## config.mk

```make
export PLATFORM = asap7
export DESIGN_NAME = sram_access_ctrl
export DESIGN_NICKNAME = d
export VERILOG_FILES = /design/src/rtl/sram_ctrl_pkg.sv /design/src/rtl/sram_read_hold.sv /design/src/rtl/sram_access_ctrl.sv
export SDC_FILE = /design/constraint.sdc
export NUM_CORES = 1
export LEC_CHECK = 0
export ABC_AREA = 1
export BUFFER_PORTS_ARGS = -buffer_cell BUFx4_ASAP7_75t_R
export CORE_AREA = 1.2 1.2 35.5 35.7
export CORNER = TC
export DETAILED_ROUTE_END_ITERATION = 7
export DIE_AREA = 0 0 36.7 36.9
export RECOVER_POWER = 100
export SYNTH_ARGS = -nofsm -noshare
export SYNTH_HDL_FRONTEND = slang
export SYNTH_SLANG_ARGS = --single-unit
```

## constraint.sdc

```tcl
# times in ps, capacitances in fF
create_clock -name clock -period 460 [get_ports clock]
set_input_delay 92 -clock clock [delete_from_list [all_inputs] [get_ports clock]]
set_output_delay 92 -clock clock [all_outputs]
set_load 10 [all_outputs]
```

## src/rtl/sram_ctrl_pkg.sv

```systemverilog
// Shared types and helpers for the SRAM RW0 access controller.
package sram_ctrl_pkg;

  typedef enum logic {
    ST_INIT = 1'b0,
    ST_RUN  = 1'b1
  } ctrl_state_t;

  // Constant-evaluable ceil(log2(v)); independent of any data width.
  function automatic int clog2(input int v);
    int r;
    r = 0;
    for (int i = 0; i < 32; i++) begin
      if ((1 << r) < v) r++;
    end
    return r;
  endfunction

endpackage

```

## src/rtl/sram_read_hold.sv

```systemverilog
// Read response channel: in-flight flag, hold register for backpressure,
// and bypass/hold mux so read data stays stable while the consumer stalls.
module sram_read_hold
  import sram_ctrl_pkg::*;
#(
  parameter int DATA_W = 261
) (
  input  logic              clock,
  input  logic              reset,
  input  logic              rd_issue,
  input  logic [DATA_W-1:0] sram_rdata,
  input  logic              r_resp_ready,
  output logic              r_resp_valid,
  output logic [DATA_W-1:0] r_resp_data,
  output logic              inflight,
  output logic              hold_valid
);

  logic [DATA_W-1:0] hold_data;

  always_ff @(posedge clock) begin
    if (reset) begin
      inflight   <= 1'b0;
      hold_valid <= 1'b0;
      hold_data  <= '0;
    end else begin
      inflight <= rd_issue;
      // The macro only presents rdata for one cycle, so capture it on a stall.
      if (inflight && !r_resp_ready) begin
        hold_valid <= 1'b1;
        hold_data  <= sram_rdata;
      end else if (r_resp_ready) begin
        hold_valid <= 1'b0;
      end
    end
  end

  // Masked during reset so a read killed by reset never produces a response.
  assign r_resp_valid = !reset && (inflight || hold_valid);
  assign r_resp_data  = hold_valid ? hold_data : (inflight ? sram_rdata : '0);

endmodule

```

## src/rtl/sram_access_ctrl.sv

```systemverilog
// Drives the RW0 port of a 1-cycle-latency SRAM macro from ready/valid read
// and write request channels, with optional zero-fill after reset.
module sram_access_ctrl
  import sram_ctrl_pkg::*;
#(
  parameter int DEPTH         = 4,
  parameter int ADDR_W        = clog2(DEPTH),
  parameter int DATA_W        = 261,
  parameter int INIT_ON_RESET = 1
) (
  input  logic              clock,
  input  logic              reset,
  input  logic              r_req_valid,
  output logic              r_req_ready,
  input  logic [ADDR_W-1:0] r_req_addr,
  input  logic              w_req_valid,
  output logic              w_req_ready,
  input  logic [ADDR_W-1:0] w_req_addr,
  input  logic [DATA_W-1:0] w_req_data,
  output logic              r_resp_valid,
  input  logic              r_resp_ready,
  output logic [DATA_W-1:0] r_resp_data,
  output logic              init_done,
  output logic [ADDR_W-1:0] sram_addr,
  output logic              sram_en,
  output logic              sram_wmode,
  output logic              sram_wmask,
  output logic [DATA_W-1:0] sram_wdata,
  input  logic [DATA_W-1:0] sram_rdata
);

  // Handshake: every channel transfers on a cycle where valid && ready; valid
  // never depends on ready, and a held response keeps valid and data stable
  // until it is accepted.

  ctrl_state_t       state;
  logic [ADDR_W-1:0] cnt;
  logic              run;
  logic              w_fire;
  logic              rd_issue;
  logic              inflight;
  logic              hold_valid;

  always_ff @(posedge clock) begin
    if (reset) begin
      state     <= (INIT_ON_RESET != 0) ? ST_INIT : ST_RUN;
      cnt       <= '0;
      init_done <= (INIT_ON_RESET == 0);
    end else if (state == ST_INIT) begin
      cnt <= cnt + ADDR_W'(1);
      if (cnt == ADDR_W'(DEPTH - 1)) begin
        state     <= ST_RUN;
        init_done <= 1'b1;
      end
    end
  end

  // Writes win arbitration; a read also needs the response path to be free.
  assign run         = (state == ST_RUN) && !reset;
  assign w_req_ready = run;
  assign r_req_ready = run && !w_req_valid && !hold_valid && (!inflight || r_resp_ready);
  assign w_fire      = w_req_valid && w_req_ready;
  assign rd_issue    = r_req_valid && r_req_ready;

  always_comb begin
    sram_en    = 1'b0;
    sram_wmode = 1'b0;
    sram_wmask = 1'b0;
    sram_addr  = '0;
    sram_wdata = '0;
    if (!reset) begin
      if (state == ST_INIT) begin
        sram_en    = 1'b1;
        sram_wmode = 1'b1;
        sram_wmask = 1'b1;
        sram_addr  = cnt;
      end else if (w_fire) begin
        sram_en    = 1'b1;
        sram_wmode = 1'b1;
        sram_wmask = 1'b1;
        sram_addr  = w_req_addr;
        sram_wdata = w_req_data;
      end else if (rd_issue) begin
        sram_en    = 1'b1;
        sram_addr  = r_req_addr;
      end
    end
  end

  sram_read_hold #(
    .DATA_W(DATA_W)
  ) u_read_hold (
    .clock       (clock),
    .reset       (reset),
    .rd_issue    (rd_issue),
    .sram_rdata  (sram_rdata),
    .r_resp_ready(r_resp_ready),
    .r_resp_valid(r_resp_valid),
    .r_resp_data (r_resp_data),
    .inflight    (inflight),
    .hold_valid  (hold_valid)
  );

endmodule

```

## asap7_excerpts/config.mk

```make
# Some lines of asap7/config.mk
# A value set with ?= is a default, which the design's own settings replace.
export DONT_USE_CELLS          = *x1p*_ASAP7* *xp*_ASAP7*
export DONT_USE_CELLS          += SDF* ICG*
export MIN_ROUTING_LAYER       ?= M2
export MIN_CLK_ROUTING_LAYER   ?= M4
export MAX_ROUTING_LAYER       ?= M7
```

## asap7_excerpts/tech.lef

```lef
# Some lines of asap7/lef/asap7_tech_1x_201209.lef
LAYER M2
  TYPE ROUTING ;
  DIRECTION HORIZONTAL ;
  WIDTH 0.018 ;
  PITCH 0.045 0.036 ;
END M2
LAYER M3
  TYPE ROUTING ;
  DIRECTION VERTICAL ;
  PITCH 0.036 ;
  WIDTH 0.018 ;
END M3
LAYER M4
  TYPE ROUTING ;
  DIRECTION HORIZONTAL ;
  PITCH 0.048 ;
  WIDTH 0.024 ;
END M4
LAYER M5
  TYPE ROUTING ;
  DIRECTION VERTICAL ;
  PITCH 0.048 ;
  WIDTH 0.024 ;
END M5
LAYER M6
  TYPE ROUTING ;
  DIRECTION HORIZONTAL ;
  PITCH 0.064 ;
  WIDTH 0.032 ;
END M6
LAYER M7
  TYPE ROUTING ;
  DIRECTION VERTICAL ;
  PITCH 0.064 ;
  WIDTH 0.032 ;
  TYPE ROUTING ;
  DIRECTION VERTICAL ;
END M7
# Some lines of asap7/lef/asap7sc7p5t_28_R_1x_220121a.lef
SITE asap7sc7p5t
  CLASS CORE ;
  SIZE 0.054 BY 0.270 ;
END asap7sc7p5t
```

## asap7_excerpts/setRC.tcl

```tcl
# Some lines of asap7/setRC.tcl
# Resistance in kohm and capacitance in fF, per um of wire. Final timing uses extracted values instead.
set_layer_rc -layer M2 -resistance 4.62311E-02 -capacitance 1.84542E-01
set_layer_rc -layer M3 -resistance 3.63251E-02 -capacitance 1.53955E-01
set_layer_rc -layer M4 -resistance 2.03083E-02 -capacitance 1.89434E-01
set_layer_rc -layer M5 -resistance 1.93005E-02 -capacitance 1.71593E-01
set_layer_rc -layer M6 -resistance 1.18619E-02 -capacitance 1.76146E-01
set_layer_rc -layer M7 -resistance 1.25311E-02 -capacitance 1.47030E-01
set_wire_rc -signal -resistance 3.23151E-02 -capacitance 1.73323E-01
set_wire_rc -clock -resistance 5.13971E-02 -capacitance 1.44549E-01
```

## asap7_excerpts/cells.lib

```liberty
/* An excerpt, not the whole library; the values are those that the flow read. Cells: for some kinds
   of gate, the type with the most instances after synthesis (run 1). It also covers part of the
   worst setup path after synthesis (run 1). Delay tables are given for some arcs of that path, cut
   to the rows and columns near its slews and loads. Units and nominal conditions, the same in each
   file, are given once. Everything else is left out. */
/* asap7/lib/NLDM/asap7sc7p5t_INVBUF_RVT_TT_nldm_220122.lib.gz */
library (asap7sc7p5t_INVBUF_RVT_TT_nldm_211120) {
  delay_model : table_lookup;
  capacitive_load_unit (1,ff);
  leakage_power_unit : "1pW";
  time_unit : "1ps";
  voltage_unit : "1V";
  nom_temperature : 25;
  nom_voltage : 0.7;
  operating_conditions (PVT_0P7V_25C) {
    process : 1;
    temperature : 25;
    voltage : 0.7;
  }
  lu_table_template (delay_template_7x7_x1) {
    variable_1 : input_net_transition;
    variable_2 : total_output_net_capacitance;
  }
  cell (INVx1_ASAP7_75t_R) {
    area : 0.04374;
    leakage_power () {
      value : 51.1588;
    }
    pin (Y) {
      direction : output;
      function : "!A";
      timing () {
        related_pin : "A";
        timing_sense : negative_unate;
        timing_type : combinational;
        cell_fall (delay_template_7x7_x1) {
          index_1 ("10, 20, 40, 80");
          index_2 ("0.72, 1.44, 2.88");
          values ( \
            "7.71302, 10.1596, 14.8368", \
            "10.1061, 13.3743, 18.4017", \
            "13.269, 17.8226, 24.5832", \
            "17.3575, 23.7179, 33.1966" \
          );
        }
      }
    }
    pin (A) {
      direction : input;
      capacitance : 0.619928;
    }
  }
}
/* asap7/lib/NLDM/asap7sc7p5t_OA_RVT_TT_nldm_211120.lib.gz */
library (asap7sc7p5t_OA_RVT_TT_nldm_211120) {
  cell (OA211x2_ASAP7_75t_R) {
    area : 0.11664;
    leakage_power () {
      value : 158.446;
    }
    pin (Y) {
      direction : output;
      function : "(A1 * B * C) + (A2 * B * C)";
    }
    pin (A1) {
      direction : input;
      capacitance : 0.488092;
    }
    pin (A2) {
      direction : input;
      capacitance : 0.516908;
    }
    pin (B) {
      direction : input;
      capacitance : 0.393812;
    }
    pin (C) {
      direction : input;
      capacitance : 0.404454;
    }
  }
}
/* asap7/lib/NLDM/asap7sc7p5t_SEQ_RVT_TT_nldm_220123.lib */
library (asap7sc7p5t_SEQ_RVT_TT_nldm_220123) {
  cell (DFFHQNx1_ASAP7_75t_R) {
    area : 0.2916;
    leakage_power () {
      value : 229.737;
    }
    pin (QN) {
      direction : output;
      function : "IQN";
    }
    pin (CLK) {
      direction : input;
      capacitance : 0.474736;
    }
    pin (D) {
      direction : input;
      capacitance : 0.558822;
    }
    ff (IQN,IQNN) {
      clocked_on : "CLK";
      next_state : "!D";
    }
  }
}
/* asap7/lib/NLDM/asap7sc7p5t_SIMPLE_RVT_TT_nldm_211120.lib.gz */
library (asap7sc7p5t_SIMPLE_RVT_TT_nldm_211120) {
  lu_table_template (delay_template_7x7_x1) {
    variable_1 : input_net_transition;
    variable_2 : total_output_net_capacitance;
  }
  cell (AND3x1_ASAP7_75t_R) {
    area : 0.08748;
    leakage_power () {
      value : 100.76;
    }
    pin (Y) {
      direction : output;
      function : "(A * B * C)";
    }
    pin (A) {
      direction : input;
      capacitance : 0.589755;
    }
    pin (B) {
      direction : input;
      capacitance : 0.553015;
    }
    pin (C) {
      direction : input;
      capacitance : 0.55229;
    }
  }
  cell (NAND2x1_ASAP7_75t_R) {
    area : 0.08748;
    pin (Y) {
      direction : output;
      function : "(!A) + (!B)";
      timing () {
        related_pin : "B";
        timing_sense : negative_unate;
        timing_type : combinational;
        cell_rise (delay_template_7x7_x1) {
          index_1 ("20, 40, 80");
          index_2 ("2.88, 5.76, 11.52, 23.04");
          values ( \
            "22.6515, 34.1504, 57.0868, 102.469", \
            "29.8862, 41.8162, 64.6018, 110.272", \
            "40.686, 55.8825, 79.3889, 124.63" \
          );
        }
        cell_fall (delay_template_7x7_x1) {
          index_1 ("80, 160");
          index_2 ("1.44, 2.88");
          values ( \
            "21.3879, 30.0204", \
            "26.6206, 38.4652" \
          );
        }
      }
    }
    pin (A) {
      direction : input;
      capacitance : 0.990183;
    }
    pin (B) {
      direction : input;
      capacitance : 0.990331;
    }
  }
  cell (NOR2x1_ASAP7_75t_R) {
    area : 0.08748;
    pin (Y) {
      direction : output;
      function : "(!A * !B)";
      timing () {
        related_pin : "B";
        timing_sense : negative_unate;
        timing_type : combinational;
        cell_rise (delay_template_7x7_x1) {
          index_1 ("5, 10");
          index_2 ("0.72, 1.44, 2.88");
          values ( \
            "8.21993, 11.1629, 16.8677", \
            "9.71345, 12.7294, 18.3724" \
          );
        }
      }
    }
    pin (A) {
      direction : input;
      capacitance : 1.00136;
    }
    pin (B) {
      direction : input;
      capacitance : 1.01718;
    }
  }
  cell (NOR3x1_ASAP7_75t_R) {
    area : 0.16038;
    pin (Y) {
      direction : output;
      function : "(!A * !B * !C)";
      timing () {
        related_pin : "A";
        timing_sense : negative_unate;
        timing_type : combinational;
        cell_rise (delay_template_7x7_x1) {
          index_1 ("5, 10, 20");
          index_2 ("5.76, 11.52, 23.04");
          values ( \
            "29.3781, 52.065, 97.3606", \
            "30.7649, 53.4824, 98.907", \
            "33.7218, 56.4033, 101.599" \
          );
        }
      }
    }
    pin (A) {
      direction : input;
      capacitance : 1.31584;
    }
    pin (B) {
      direction : input;
      capacitance : 1.27821;
    }
    pin (C) {
      direction : input;
      capacitance : 1.2352;
    }
  }
  cell (OR3x1_ASAP7_75t_R) {
    area : 0.08748;
    leakage_power () {
      value : 98.7865;
    }
    pin (Y) {
      direction : output;
      function : "(A) + (B) + (C)";
    }
    pin (A) {
      direction : input;
      capacitance : 0.591509;
    }
    pin (B) {
      direction : input;
      capacitance : 0.553062;
    }
    pin (C) {
      direction : input;
      capacitance : 0.553348;
    }
  }
}
```

Word level (Yosys, flattened, before mapping):

Cells that the tools add are included.

* memories: 0
* ROM bits: 0
* register bits after elaboration: 267
* memory bits (writable): 0
* bits in latches: 0
* bits of input ports: 531
* word-level logic and storage cells: 46

* muxes and demuxes: 20
* $lt $le $gt $ge: 0
* add/subtract/negate cells: 1
* equality and inequality tests: 1
* multipliers: 0
* div/mod/pow operators: 0
* reduce and logical (&&, ||, !) cells: 17
* shift-type cells: 0
* bitwise logic cells: 1

Operators with widths (number)
* 261-bit 2-to-1 mux: 5
* 1-bit 2-to-1 mux: 11
* 1-bit logical AND: 8
* 2-bit 2-to-1 mux: 4
* 1-bit logical NOT: 5
* 2-bit by 1-bit adder with 2-bit output, second input constant: 1
* 2-bit == test, second input constant: 1
* 1-bit logical OR: 2
* 2-bit AND reduction: 1
* 2-bit nonzero test: 1
* 1-bit inverter: 1

Logic depth before layout (Yosys ltp):

Gate-level depths: netlist (run 1).

* depth in word-level cells: 10
* gate-level depth with buffers: 6

Modules after synthesis:

Synthesis (run 1) repeated with hierarchy kept, for this count alone.

* cells, all modules: 2373
* area total of the unflattened synthesis: 269.934 um2

Modules (own cells, without submodules)
* sram_read_hold: area an instance 236.823 um2, times used 1, cells each 2012
* sram_access_ctrl: area an instance 33.111 um2, times used 1, cells each 361

Worst setup path before layout (run 1):

Ideal clock, no wire load.

* path type: input to output
* start point: input reset
* end point: output sram_en
* stages on the path: 5
* arrival: 266.5 ps
* buffers on the path: 0
* slack: 101.5 ps
* data required time: 368.0 ps
* cells stage by stage: NOR2x1 -> INVx1 -> NOR3x1 -> NAND2x1 -> NAND2x1

* word-level cells in the longest chain between the ends: 10
* elaborated cells on any way between the ends: 11

Ends and longest elaborated chain
* start: declaration: RTL line sram_access_ctrl.sv:12 `input logic reset,`
* 1-bit logical NOT: RTL line sram_access_ctrl.sv:59 `assign run = (state == ST_RUN) && !reset;`
* 1-bit logical AND: RTL line sram_access_ctrl.sv:59
* 1-bit logical AND (3 in a row): RTL line sram_access_ctrl.sv:61 `assign r_req_ready = run && !w_req_valid && !hold_valid && (!inflight || r_resp_ready);`
* named net r_req_ready: RTL line sram_access_ctrl.sv:14 `output logic r_req_ready,`
* 1-bit logical AND: RTL line sram_access_ctrl.sv:63 `assign rd_issue = r_req_valid && r_req_ready;`
* 1-bit 2-to-1 mux: RTL line sram_access_ctrl.sv:83 `end else if (rd_issue) begin`
* 1-bit 2-to-1 mux: RTL line sram_access_ctrl.sv:77 `end else if (w_fire) begin`
* 1-bit 2-to-1 mux: RTL line sram_access_ctrl.sv:72 `if (state == ST_INIT) begin`
* 1-bit 2-to-1 mux: RTL line sram_access_ctrl.sv:71 `if (!reset) begin`
* end: declaration: RTL line sram_access_ctrl.sv:25 `output logic sram_en,`

The timed path passes the listed nets, and every way through them passes these cells.

Worst setup path after layout (run 1):

* start point: register state
* end point: output sram_wdata[151]

* word-level cells in the longest chain between the ends: 5

Ends and longest elaborated chain
* start: declaration: RTL line sram_access_ctrl.sv:36 `ctrl_state_t state;`
* start signal: assignment: RTL line sram_access_ctrl.sv:46 `state <= (INIT_ON_RESET != 0) ? ST_INIT : ST_RUN;`
* 1-bit logical AND: RTL line sram_access_ctrl.sv:59
* 1-bit logical AND: RTL line sram_access_ctrl.sv:62 `assign w_fire = w_req_valid && w_req_ready;`
* 261-bit 2-to-1 mux: RTL line sram_access_ctrl.sv:77
* 261-bit 2-to-1 mux *: RTL line sram_access_ctrl.sv:72
* 261-bit 2-to-1 mux *: RTL line sram_access_ctrl.sv:71
* end: declaration: RTL line sram_access_ctrl.sv:28 `output logic [DATA_W-1:0] sram_wdata,`

Mark *: on every way between the ends. The rest lies on a longest branch, timed or not.

Cells and area after synthesis (run 1), for the excerpt's cell types:

Cells by type
* INVx1: number 276, area of all instances 12.072 um2
* DFFHQNx1: number 267, area of all instances 77.857 um2
* AND3x1: number 262, area of all instances 22.920 um2
* OR3x1: number 262, area of all instances 22.920 um2
* OA211x2: number 261, area of all instances 30.443 um2
* NAND2x1: number 4, area of all instances 0.350 um2
* NOR2x1: number 2, area of all instances 0.175 um2
* NOR3x1: number 1, area of all instances 0.160 um2
* types not in the excerpt (14): number 509, area of all instances 59.545 um2
* all cells: number 1844, area of all instances 226.442 um2

Slew, load and delay along the worst setup path after synthesis (run 1):

Ideal clock, no wire load.

* path type: input to output
* arrival at the input port: 92.0 ps

Arc by arc
* NOR2x1: arc B to Y, transitions fall to rise, input slew 0.0 ps, fanout 4, load 2.22 fF, arc delay 12.7 ps
* INVx1: arc A to Y, transitions rise to fall, input slew 26.5 ps, fanout 1, load 1.31 fF, arc delay 14.2 ps
* NOR3x1: arc A to Y, transitions fall to rise, input slew 15.3 ps, fanout 3, load 12.28 fF, arc delay 58.0 ps
* NAND2x1: arc B to Y, transitions rise to fall, input slew 112.4 ps, fanout 3, load 2.56 fF, arc delay 31.3 ps
* NAND2x1: arc B to Y, transitions fall to rise, input slew 39.4 ps, fanout 1, load 10.00 fF, arc delay 58.4 ps

* arrival: 266.5 ps
* data required time: 368.0 ps
* slack: 101.5 ps

==> flow_summary.json, run 1 <==
{
  "grt_overflow": 0,
  "ff2ff_setup_slack_ps": 25,
  "die_h_um": 36.9,
  "pwr-share-seq_pct": 43.6,
  "ys_warn_count": 1,
  "num_vias": 24700,
  "wl_per_cell_um": 4.14,
  "slowest_delay_ps": 56,
  "maxSlewViolCount": 0,
  "reg2reg_from": "u_read_hold.inflight",
  "dp_hpwl_um": 10000,
  "drt-m2-wl_um": 4320,
  "r2r_cells": 4,
  "peakVddDrop_mv": 2.43,
  "p_leak_nw": 435,
  "place_area_um2": 330,
  "switching_power_uw": 443,
  "outcome": "complete, no violations",
  "die_area_um2": 1350,
  "io_buffers": 1061,
  "grt_usage_pct": 10.6,
  "drv_cap": 0,
  "fillerInstances": 5355,
  "crit_buf_inv": 4,
  "synth_cell_types": 22,
  "p_per_area_nw_per_um2": 4630,
  "startpoint": "state",
  "crit_family": "buffers and inverters",
  "wl_m4_um": 2100,
  "grt_pass1_wl_um": 16600,
  "grt_pass1_vias": 21100,
  "gp_congestion": 0.636,
  "setup_viol": 0,
  "crit_path_end": "sram_wdata[151]",
  "drc": 0,
  "cts_hold_buf": 0,
  "cp_common_cell": "BUFx6f",
  "nets": 3309,
  "via_per_inst": 7.94,
  "swShare_pct": 27.6,
  "total_power_mw": 1.60,
  "clkLatencyLatePin_ps": 91,
  "drt-initial-drc-count": 670,
  "die_w_um": 36.7,
  "worstHoldPathType": "in2reg",
  "h-tree-depth": 1,
  "grt_setup_unrepaired": "yes",
  "slowest_stage": "DFFHQNx1",
  "ant_nets": 0,
  "root_buffer": "BUFx8",
  "tightest_slew_ps": 270,
  "diodes": 0,
  "arrival_ps": 359,
  "syn_nets": 2375,
  "slew_headroom_pct": 15.7,
  "io_pins": 1062,
  "setup_ws_ps": 8.74,
  "final_common_cell": "BUFx4",
  "critPathLaunchType": "flop",
  "postSynthCellCount": 1844,
  "areaGrowthSynthToFinish_pct": 53.2,
  "clockBufferDepth": 3,
  "std_cell_rows": 127,
  "r2r-end": "u_read_hold.hold_data[56]",
  "cts_tree": "done",
  "cts.sinks": 267,
  "path_max_fanout": 50,
  "syn_area_um2": 226,
  "post-route-cell-area_um2": 347,
  "start_util_pct": 19.3,
  "path_class": "reg2out",
  "cts.reportedPaths.clkPinSlew_ps": 16,
  "fmax_mhz": 2220,
  "power_frac_clock_pct": 36.8,
  "mostFrequentLayoutCells": "926 x BUFx4, 274 x INVx1, 266 x DFFHQNx1, 262 x OR3x1, 262 x AND3x1",
  "wl_um": 12900,
  "skew_ps": 7.22,
  "finalHoldViolations": 0,
  "crit_chain": "NOR2x1 -> BUFx6f -> BUFx16f -> BUFx6f -> AND3x1 -> BUFx6f",
  "ys_ff_latch": 267,
  "core-area_um2": 1170,
  "drive_gt1_share_pct": 59.4,
  "p_int_mw": 1.16,
  "pwr-share-comb_pct": 19.5,
  "synth.avg_cell_area_um2": 0.123,
  "cts_made_buffers": 18,
  "crit_cells": 6,
  "crit_required_ps": 368,
  "m3_length_um": 5040,
  "dpl_worst_slack_ps": 31.6,
  "grt_max_degree": 88,
  "period_needed_ps": 451,
  "ys_seq_area_share_pct": 34.4,
  "end_kind": "output pin",
  "dr.pass1.iters": 6,
  "min_period_over_period_pct": 98.1
}
repair_timing:
action | in CTS | in global routing
endpoints found under the setup margin | 279 | 201
setup buffers | 5 | 5
pin swaps | 1 | 19
gates cloned | 5 | 12
gates resized for setup | 71 | 165
cell usage after synthesis:
cell | count | share of area [%]
AND2x2 | 2 | 0.077
AND3x1 | 262 | 10
AO21x1 | 2 | 0.077
AO22x1 | 71 | 4.1
AO22x2 | 190 | 12
AOI21x1 | 2 | 0.10
BUFx12f | 3 | 0.35
BUFx2 | 173 | 5.6
BUFx3 | 12 | 0.46
BUFx6f | 42 | 2.7
DFFHQNx1 | 267 | 34
INVx1 | 276 | 5.3
INVx2 | 1 | 0.026
NAND2x1 | 4 | 0.15
NAND3x1 | 1 | 0.071
NOR2x1 | 2 | 0.077
NOR2x2 | 2 | 0.13
NOR3x1 | 1 | 0.071
OA211x2 | 261 | 13
OA21x2 | 5 | 0.23
OAI21x1 | 3 | 0.15
OR3x1 | 262 | 10
layer usage:
layer  vias to the layer above  global-route usage (%)
M5                           8                    5.98
M2                       13100                    21.6
M1                        8485                       -
M4                         767                    7.38
M3                        2291                    17.6
M6                           2                   0.327
M7                           -                       0
cell type report:
class	count	area [µm²]	area share (%)
Timing Repair Buffer	1144	124	35.6
Multi-Input combinational cell	1070	116	33.5
Sequential cell	267	77.9	22.5
Inverter	277	12.2	3.53
Tap cell	318	9.27	2.67
Clock buffer	26	6.66	1.92
Clock inverter	6	1.21	0.349
registers in the layout, indices dropped and copies added, names as in the netlist:
signal,count
state,1
init_done,1
cnt,2
u_read_hold.hold_data,261
u_read_hold.hold_valid,1
u_read_hold.inflight,1
cells by family after synthesis:
group | count (synthesis) | share of synthesized area [%]
AOI/OAI and AO/OA | 534 | 30.4
buffers and inverters | 507 | 14.4
DFF | 267 | 34.4
and+or+nand+nor | 536 | 20.8
worst register-to-register path, delay by kind of cell, from the launching register on:
kind	cells	stage delay (ps)
compound gates	1	116
buf+inv	2	200
flops	1	81
simple gates	1	20
power groups by stage:
| stage | Combinational (mW) | Sequential [mW] | Clock [mW] |
|---|---|---|---|
| 2_1_floorplan | 0.129 | 0.724 | 0 |
| 4_1_cts | 0.306 | 0.701 | 0.597 |
| 5_1_grt | 0.322 | 0.698 | 0.618 |
| 6_report | 0.313 | 0.700 | 0.591 |
| 3_3_place_gp | 0.304 | 0.724 | 0 |
| 3_5_place_dp | 0.303 | 0.724 | 0 |
per-stage QoR:
stage               hold WS (ps)  util (%)  cells  setup TNS [ps]
global route                36.3      29.5   3108           -9.80
floorplan                   69.6         -   1844               0
global placement            68.1      28.1   3048               0
detailed placement          67.6      28.1   3048               0
CTS                         32.8      29.1   3090           -5.79
finish                      43.1      29.5   3108               0
how the worst min path moves through the flow:
stage               slack (ps)  depth (start not counted)                      to         from
floorplan                   70                          2                  cnt[1]       cnt[1]
global placement            68                          2               init_done    init_done
detailed placement          68                          2               init_done    init_done
CTS                         33                          3  u_read_hold.hold_valid        reset
global route                36                          3    u_read_hold.inflight  r_req_valid
finish                      43                          3  u_read_hold.hold_valid        reset
Power figures use the tool's default switching activity.
==> inputs of run 2 (changes only) <==
--- a/config.mk
+++ b/config.mk
@@ -11,7 +11,7 @@
 export CORNER = TC
 export DETAILED_ROUTE_END_ITERATION = 7
 export DIE_AREA = 0 0 36.7 36.9
-export RECOVER_POWER = 100
+export RECOVER_POWER = 50
 export SYNTH_ARGS = -nofsm -noshare
 export SYNTH_HDL_FRONTEND = slang
 export SYNTH_SLANG_ARGS = --single-unit
==> run 2 against run 1 <==
Net effect:
- sequential power about the same
- worst setup slack improved by 3.6 ps
- combinational power hardly changed
- die area did not move
- non-clock buffer count unchanged
- worst hold slack lost 0.17 ps
- maximum frequency is 0.81% higher
- sequential share of layout area about the same
- first-iteration DRC count down 3.0%
==> flow_summary.json, run 2 (same netlist as run 1, synthesis figures left out) <==
{
  "outcome": "complete, no violations",
  "peakVddDrop_mv": 2.39,
  "ff2ff_setup_slack_ps": 24,
  "die_area_um2": 1350,
  "h-tree-depth": 1,
  "mostFrequentLayoutCells": "952 x BUFx4, 274 x INVx1, 266 x DFFHQNx1, 262 x OR3x1, 262 x AND3x1",
  "setup_ws_ps": 12.4,
  "wl_per_cell_um": 4.14,
  "path_class": "reg2out",
  "r2r-end": "u_read_hold.hold_data[56]",
  "setup_viol": 0,
  "worstHoldPathType": "in2reg",
  "grt_setup_unrepaired": "yes",
  "diodes": 0,
  "end_kind": "output pin",
  "r2r_cells": 4,
  "cts.sinks": 267,
  "drt-initial-drc-count": 650,
  "grt_pass1_vias": 21100,
  "root_buffer": "BUFx8",
  "drc": 0,
  "nets": 3309,
  "fin_setup_tns_ps": 0,
  "final_common_cell": "BUFx4",
  "dpl_worst_slack_ps": 31.6,
  "std_cell_rows": 127,
  "startpoint": "state",
  "via_per_inst": 7.93,
  "min_path_cells": 3,
  "grt_pass1_wl_um": 16600,
  "cts_hold_buf": 0,
  "place_area_um2": 330,
  "slowest_stage": "DFFHQNx1",
  "reg2reg_from": "u_read_hold.inflight",
  "tightest_slew_ps": 273,
  "num_vias": 24700,
  "crit_chain": "NOR2x1 -> BUFx6f -> BUFx16f -> BUFx6f -> AND3x1 -> BUFx6f",
  "grt_overflow": 0,
  "crit_path_end": "sram_wdata[151]",
  "power_frac_clock_pct": 36.8,
  "start_util_pct": 19.3,
  "p_per_area_nw_per_um2": 4610,
  "dp_hpwl_um": 10000,
  "largest_reg_flops": 261,
  "die_h_um": 36.9,
  "critPathLaunchType": "flop",
  "path_max_fanout": 50,
  "core-area_um2": 1170,
  "p_int_mw": 1.16,
  "skew_ps": 7.16,
  "switching_power_uw": 442,
  "post-route-cell-area_um2": 348,
  "largest-register": "u_read_hold.hold_data",
  "post-route-util_pct": 29.6,
  "maxSlewViolCount": 0,
  "layout.cells.non_filler": 3108,
  "slew_headroom_pct": 14.7,
  "holdWs_ps": 42.9,
  "fmax_mhz": 2230,
  "swShare_pct": 27.6,
  "drv_cap": 0,
  "p_leak_nw": 438,
  "areaGrowthSynthToFinish_pct": 53.5,
  "period_needed_ps": 448,
  "slowest_delay_ps": 56,
  "cp_common_cell": "BUFx6f",
  "clockBufferDepth": 3,
  "drive_gt1_share_pct": 59.4,
  "dp.cells": 3048,
  "grt_max_degree": 88,
  "gp_congestion": 0.636,
  "arrival_ps": 356,
  "ant_nets": 0,
  "io_buffers": 1061,
  "crit_required_ps": 368,
  "cts_tree": "done",
  "pwr-share-seq_pct": 43.6,
  "grt_usage_pct": 10.6,
  "finalHoldViolations": 0,
  "io_pins": 1062,
  "total_power_mw": 1.60,
  "clkLatencyLatePin_ps": 91,
  "pwr-share-comb_pct": 19.6,
  "dr.pass1.iters": 4,
  "min_period_over_period_pct": 97.3,
  "reg_top3": "u_read_hold.hold_data x261, cnt x2",
  "cts.reportedPaths.clkPinSlew_ps": 16,
  "cts_made_buffers": 18,
  "die_w_um": 36.7,
  "wl_um": 12900
}
## run 2: cell types whose count changed in the layout (fill, tap and decap cells not counted)
cell	change
BUFx2	-26
BUFx4	+26
## run 2: routing by layer
layer  GRT usage (%)  vias up  wire (µm)
M5              5.98       10       1370
M1                 -     8485          -
M6             0.327        2         40
M7                 0        -          0
M2              21.6    13100       4320
M3              17.6     2288       5030
M4              7.38      775       2100
## run 2: what timing repair did
| action | 4_1_cts | 5_1_grt |
|---|---|---|
| setup buffers | 5 | 5 |
| gates resized for setup | 71 | 165 |
| endpoints found under the setup margin | 279 | 201 |
| cloned | 5 | 12 |
| pin swaps | 1 | 19 |
## run 2: final cells by class
cell class / instances / area (µm²)
sequential: 267 / 77.9
clock inverter: 6 / 1.21
timing repair buffer: 1144 / 124
multi-input combinational: 1070 / 116
inverter: 277 / 12.2
tap: 318 / 9.27
fill: 5340 / 826
clock buffer: 26 / 6.66
## run 2: critical path: cells and delay by family (launching register included)
kind	cells	cell delay, ps
buf+inv	4	111
flops	1	56
simple gates	2	49
## run 2: worst min-delay path by stage
stage	startpoint	to	slack, ps
2_1_floorplan	cnt[1]	cnt[1]	70
3_3_place_gp	init_done	init_done	68
3_5_place_dp	init_done	init_done	68
4_1_cts	reset	u_read_hold.hold_valid	33
5_1_grt	r_req_valid	u_read_hold.inflight	36
6_report	r_req_valid	u_read_hold.inflight	43
## run 2: power by group through the flow
stage / clock network (mW) / logic, mW / registers, mW
after global placement: 0 / 0.304 / 0.724
after detailed placement: 0 / 0.303 / 0.724
after CTS: 0.597 / 0.306 / 0.701
final: 0.590 / 0.314 / 0.700
after floorplan: 0 / 0.129 / 0.724
after global routing: 0.618 / 0.323 / 0.698
==> inputs of run 3 (changes only) <==
--- a/config.mk
+++ b/config.mk
@@ -11,6 +11,7 @@
 export CORNER = TC
 export DETAILED_ROUTE_END_ITERATION = 7
 export DIE_AREA = 0 0 36.7 36.9
+export GPL_TIMING_DRIVEN = 0
 export RECOVER_POWER = 50
 export SYNTH_ARGS = -nofsm -noshare
 export SYNTH_HDL_FRONTEND = slang
==> run 3 against run 2 <==
Net effect:
- clock power grew 2%
- sequential share of layout area shrank 0.32 points
- core utilization grew 0.41 points
- global-route usage grew 0.99 points
- clock skew grew 2.6 ps
- first-iteration DRC count shrank 13%
- non-clock buffer count grew 159
- sequential power is essentially flat
- critical path depth shrank 1
- power grew 1.2%
- final area grew 1.4%
- cell count grew 5.1%
- critical endpoint is now sram_wdata[252]
==> flow_summary.json, run 3 (same netlist as run 1, synthesis figures left out) <==
{
  "dpl_worst_slack_ps": 5.53,
  "arrival_ps": 356,
  "peakVddDrop_mv": 2.33,
  "groute.layer.m2.usage_pct": 22.5,
  "tightest_slew_ps": 80.6,
  "grt_usage_pct": 11.5,
  "grt_setup_unrepaired": "yes",
  "dr.pass1.iters": 4,
  "largest-register": "u_read_hold.hold_data",
  "grt_most_used_layer": "M2",
  "grt_max_degree": 21,
  "slew_headroom_pct": 74.8,
  "reg2reg_from": "u_read_hold.inflight",
  "crit_family": "buffers and inverters",
  "period_needed_ps": 448,
  "cts_made_buffers": 19,
  "outcome": "complete, no violations",
  "worstHoldPathType": "in2reg",
  "setup_ws_ps": 12.2,
  "setup_viol": 0,
  "reg_top3": "u_read_hold.hold_data x261, cnt x2",
  "start_util_pct": 19.3,
  "cts_tree": "done",
  "ant_nets": 0,
  "die_w_um": 36.7,
  "crit_chain": "NOR2x2 -> BUFx4f -> BUFx2 -> AND3x1 -> BUFx4",
  "path_max_fanout": 10,
  "clkLatencyLatePin_ps": 96,
  "maxSlewViolCount": 0,
  "grt_overflow": 0,
  "wl_um": 13900,
  "m3_length_um": 5540,
  "min_period_over_period_pct": 97.4,
  "grt_pass1_vias": 22100,
  "m3_usage_pct": 19.9,
  "holdWs_ps": 39.3,
  "final_common_cell": "BUFx4",
  "mostFrequentLayoutCells": "1026 x BUFx4, 276 x INVx1, 267 x DFFHQNx1, 262 x OR3x1, 262 x AND3x1",
  "path_class": "reg2out",
  "die_area_um2": 1350,
  "num_vias": 25400,
  "end_kind": "output pin",
  "dp_hpwl_um": 11700,
  "cts.sinks": 267,
  "wl_per_cell_um": 4.25,
  "crit_required_ps": 368,
  "finalHoldViolations": 0,
  "cts.reportedPaths.clkPinSlew_ps": 16,
  "drv_cap": 0,
  "drt-initial-drc-count": 567,
  "areaGrowthSynthToFinish_pct": 55.7,
  "via_per_inst": 7.78,
  "fmax_mhz": 2230,
  "core-area_um2": 1170,
  "drive_gt1_share_pct": 60.9,
  "gp_congestion": 0.684,
  "skew_ps": 9.72,
  "nets": 3469,
  "root_buffer": "BUFx8",
  "p_leak_nw": 430,
  "cts_hold_buf": 0,
  "std_cell_rows": 127,
  "drc": 0,
  "m4_usage_pct": 8.38,
  "grt_pass1_wl_um": 17800,
  "largest_reg_flops": 261,
  "wl_m4_um": 2410,
  "crit_buf_inv": 3,
  "io_pins": 1062,
  "die_h_um": 36.9,
  "clockBufferDepth": 3,
  "io_buffers": 1061,
  "h-tree-depth": 1,
  "p_per_area_nw_per_um2": 4600,
  "slowest_stage": "DFFHQNx1",
  "startpoint": "state",
  "slowest_delay_ps": 63,
  "critPathLaunchType": "flop",
  "hold_start": "r_req_valid",
  "drt-m2-wl_um": 4490,
  "diodes": 0
}
run 3: cell types whose count changed in the layout (fill, tap and decap cells not counted), sizes merged:
cell     delta
BUF       +158
CKINVDC     -2
INV         +3
run 3: final cells by class:
type                    instances  area, µm²
repair buffers               1073        109
well taps                     318       9.27
plain buffers                 230       20.2
clock buffers                  25       6.77
fillers                      5491        821
multi-input cells            1070        116
clock inverters                 7      0.962
flip-flops and latches        267       77.9
inverters                     277       12.2
run 3: report_power, final:
| group | internal [mW] | leakage [nW] | switching, mW |
|---|---|---|---|
| combinational | 0.159 | 361 | 0.161 |
| sequential | 0.699 | 58.4 | 0.00231 |
| clock | 0.318 | 11.5 | 0.283 |
run 3: routing by layer:
layer	part of all wire [%]	vias up
M7	0.12	-
M6	0.50	2
M5	9.8	20
M4	17	770
M3	40	2483
M2	32	13400
M1	-	8804
run 3: tightest hold or removal path: cells and delay by family:
kind | cells | cell delay, ps
buf+inv | 2 | 34
simple gates | 1 | 21
run 3: metrics by stage:
| stage | power (mW) | instances | util, % | cell area (µm²) | setup TNS, ps |
|---|---|---|---|---|---|
| 6_report | 1.62 | 3267 | 30.0 | 352 | 0 |
| 5_1_grt | 1.66 | 3267 | 30.0 | 352 | -7.39 |
| 4_1_cts | 1.63 | 3266 | 30.1 | 353 | 0 |
| 3_5_place_dp | 1.04 | 3223 | 29.3 | 344 | 0 |
| 3_3_place_gp | 1.04 | 3223 | 29.3 | 344 | 0 |
| 2_1_floorplan | 0.853 | 1844 | - | 226 | 0 |
run 3: worst paths after layout:
check / end / slack, ps / cells past startpoint
max: sram_wdata[252] / 12 / 5
min: u_read_hold.inflight / 39 / 3
max reg2reg: u_read_hold.hold_data[100] / 135 / 6
min reg2reg: cnt[1] / 73 / 2
run 3: repair_timing:
action / CTS / global route
pin swaps: 1 / 0
setup buffers: 9 / 1
cloned: 2 / 0
resized for setup: 16 / 29
endpoints found under the setup margin: 473 / 86
hold endpoints to repair: 0 / 0
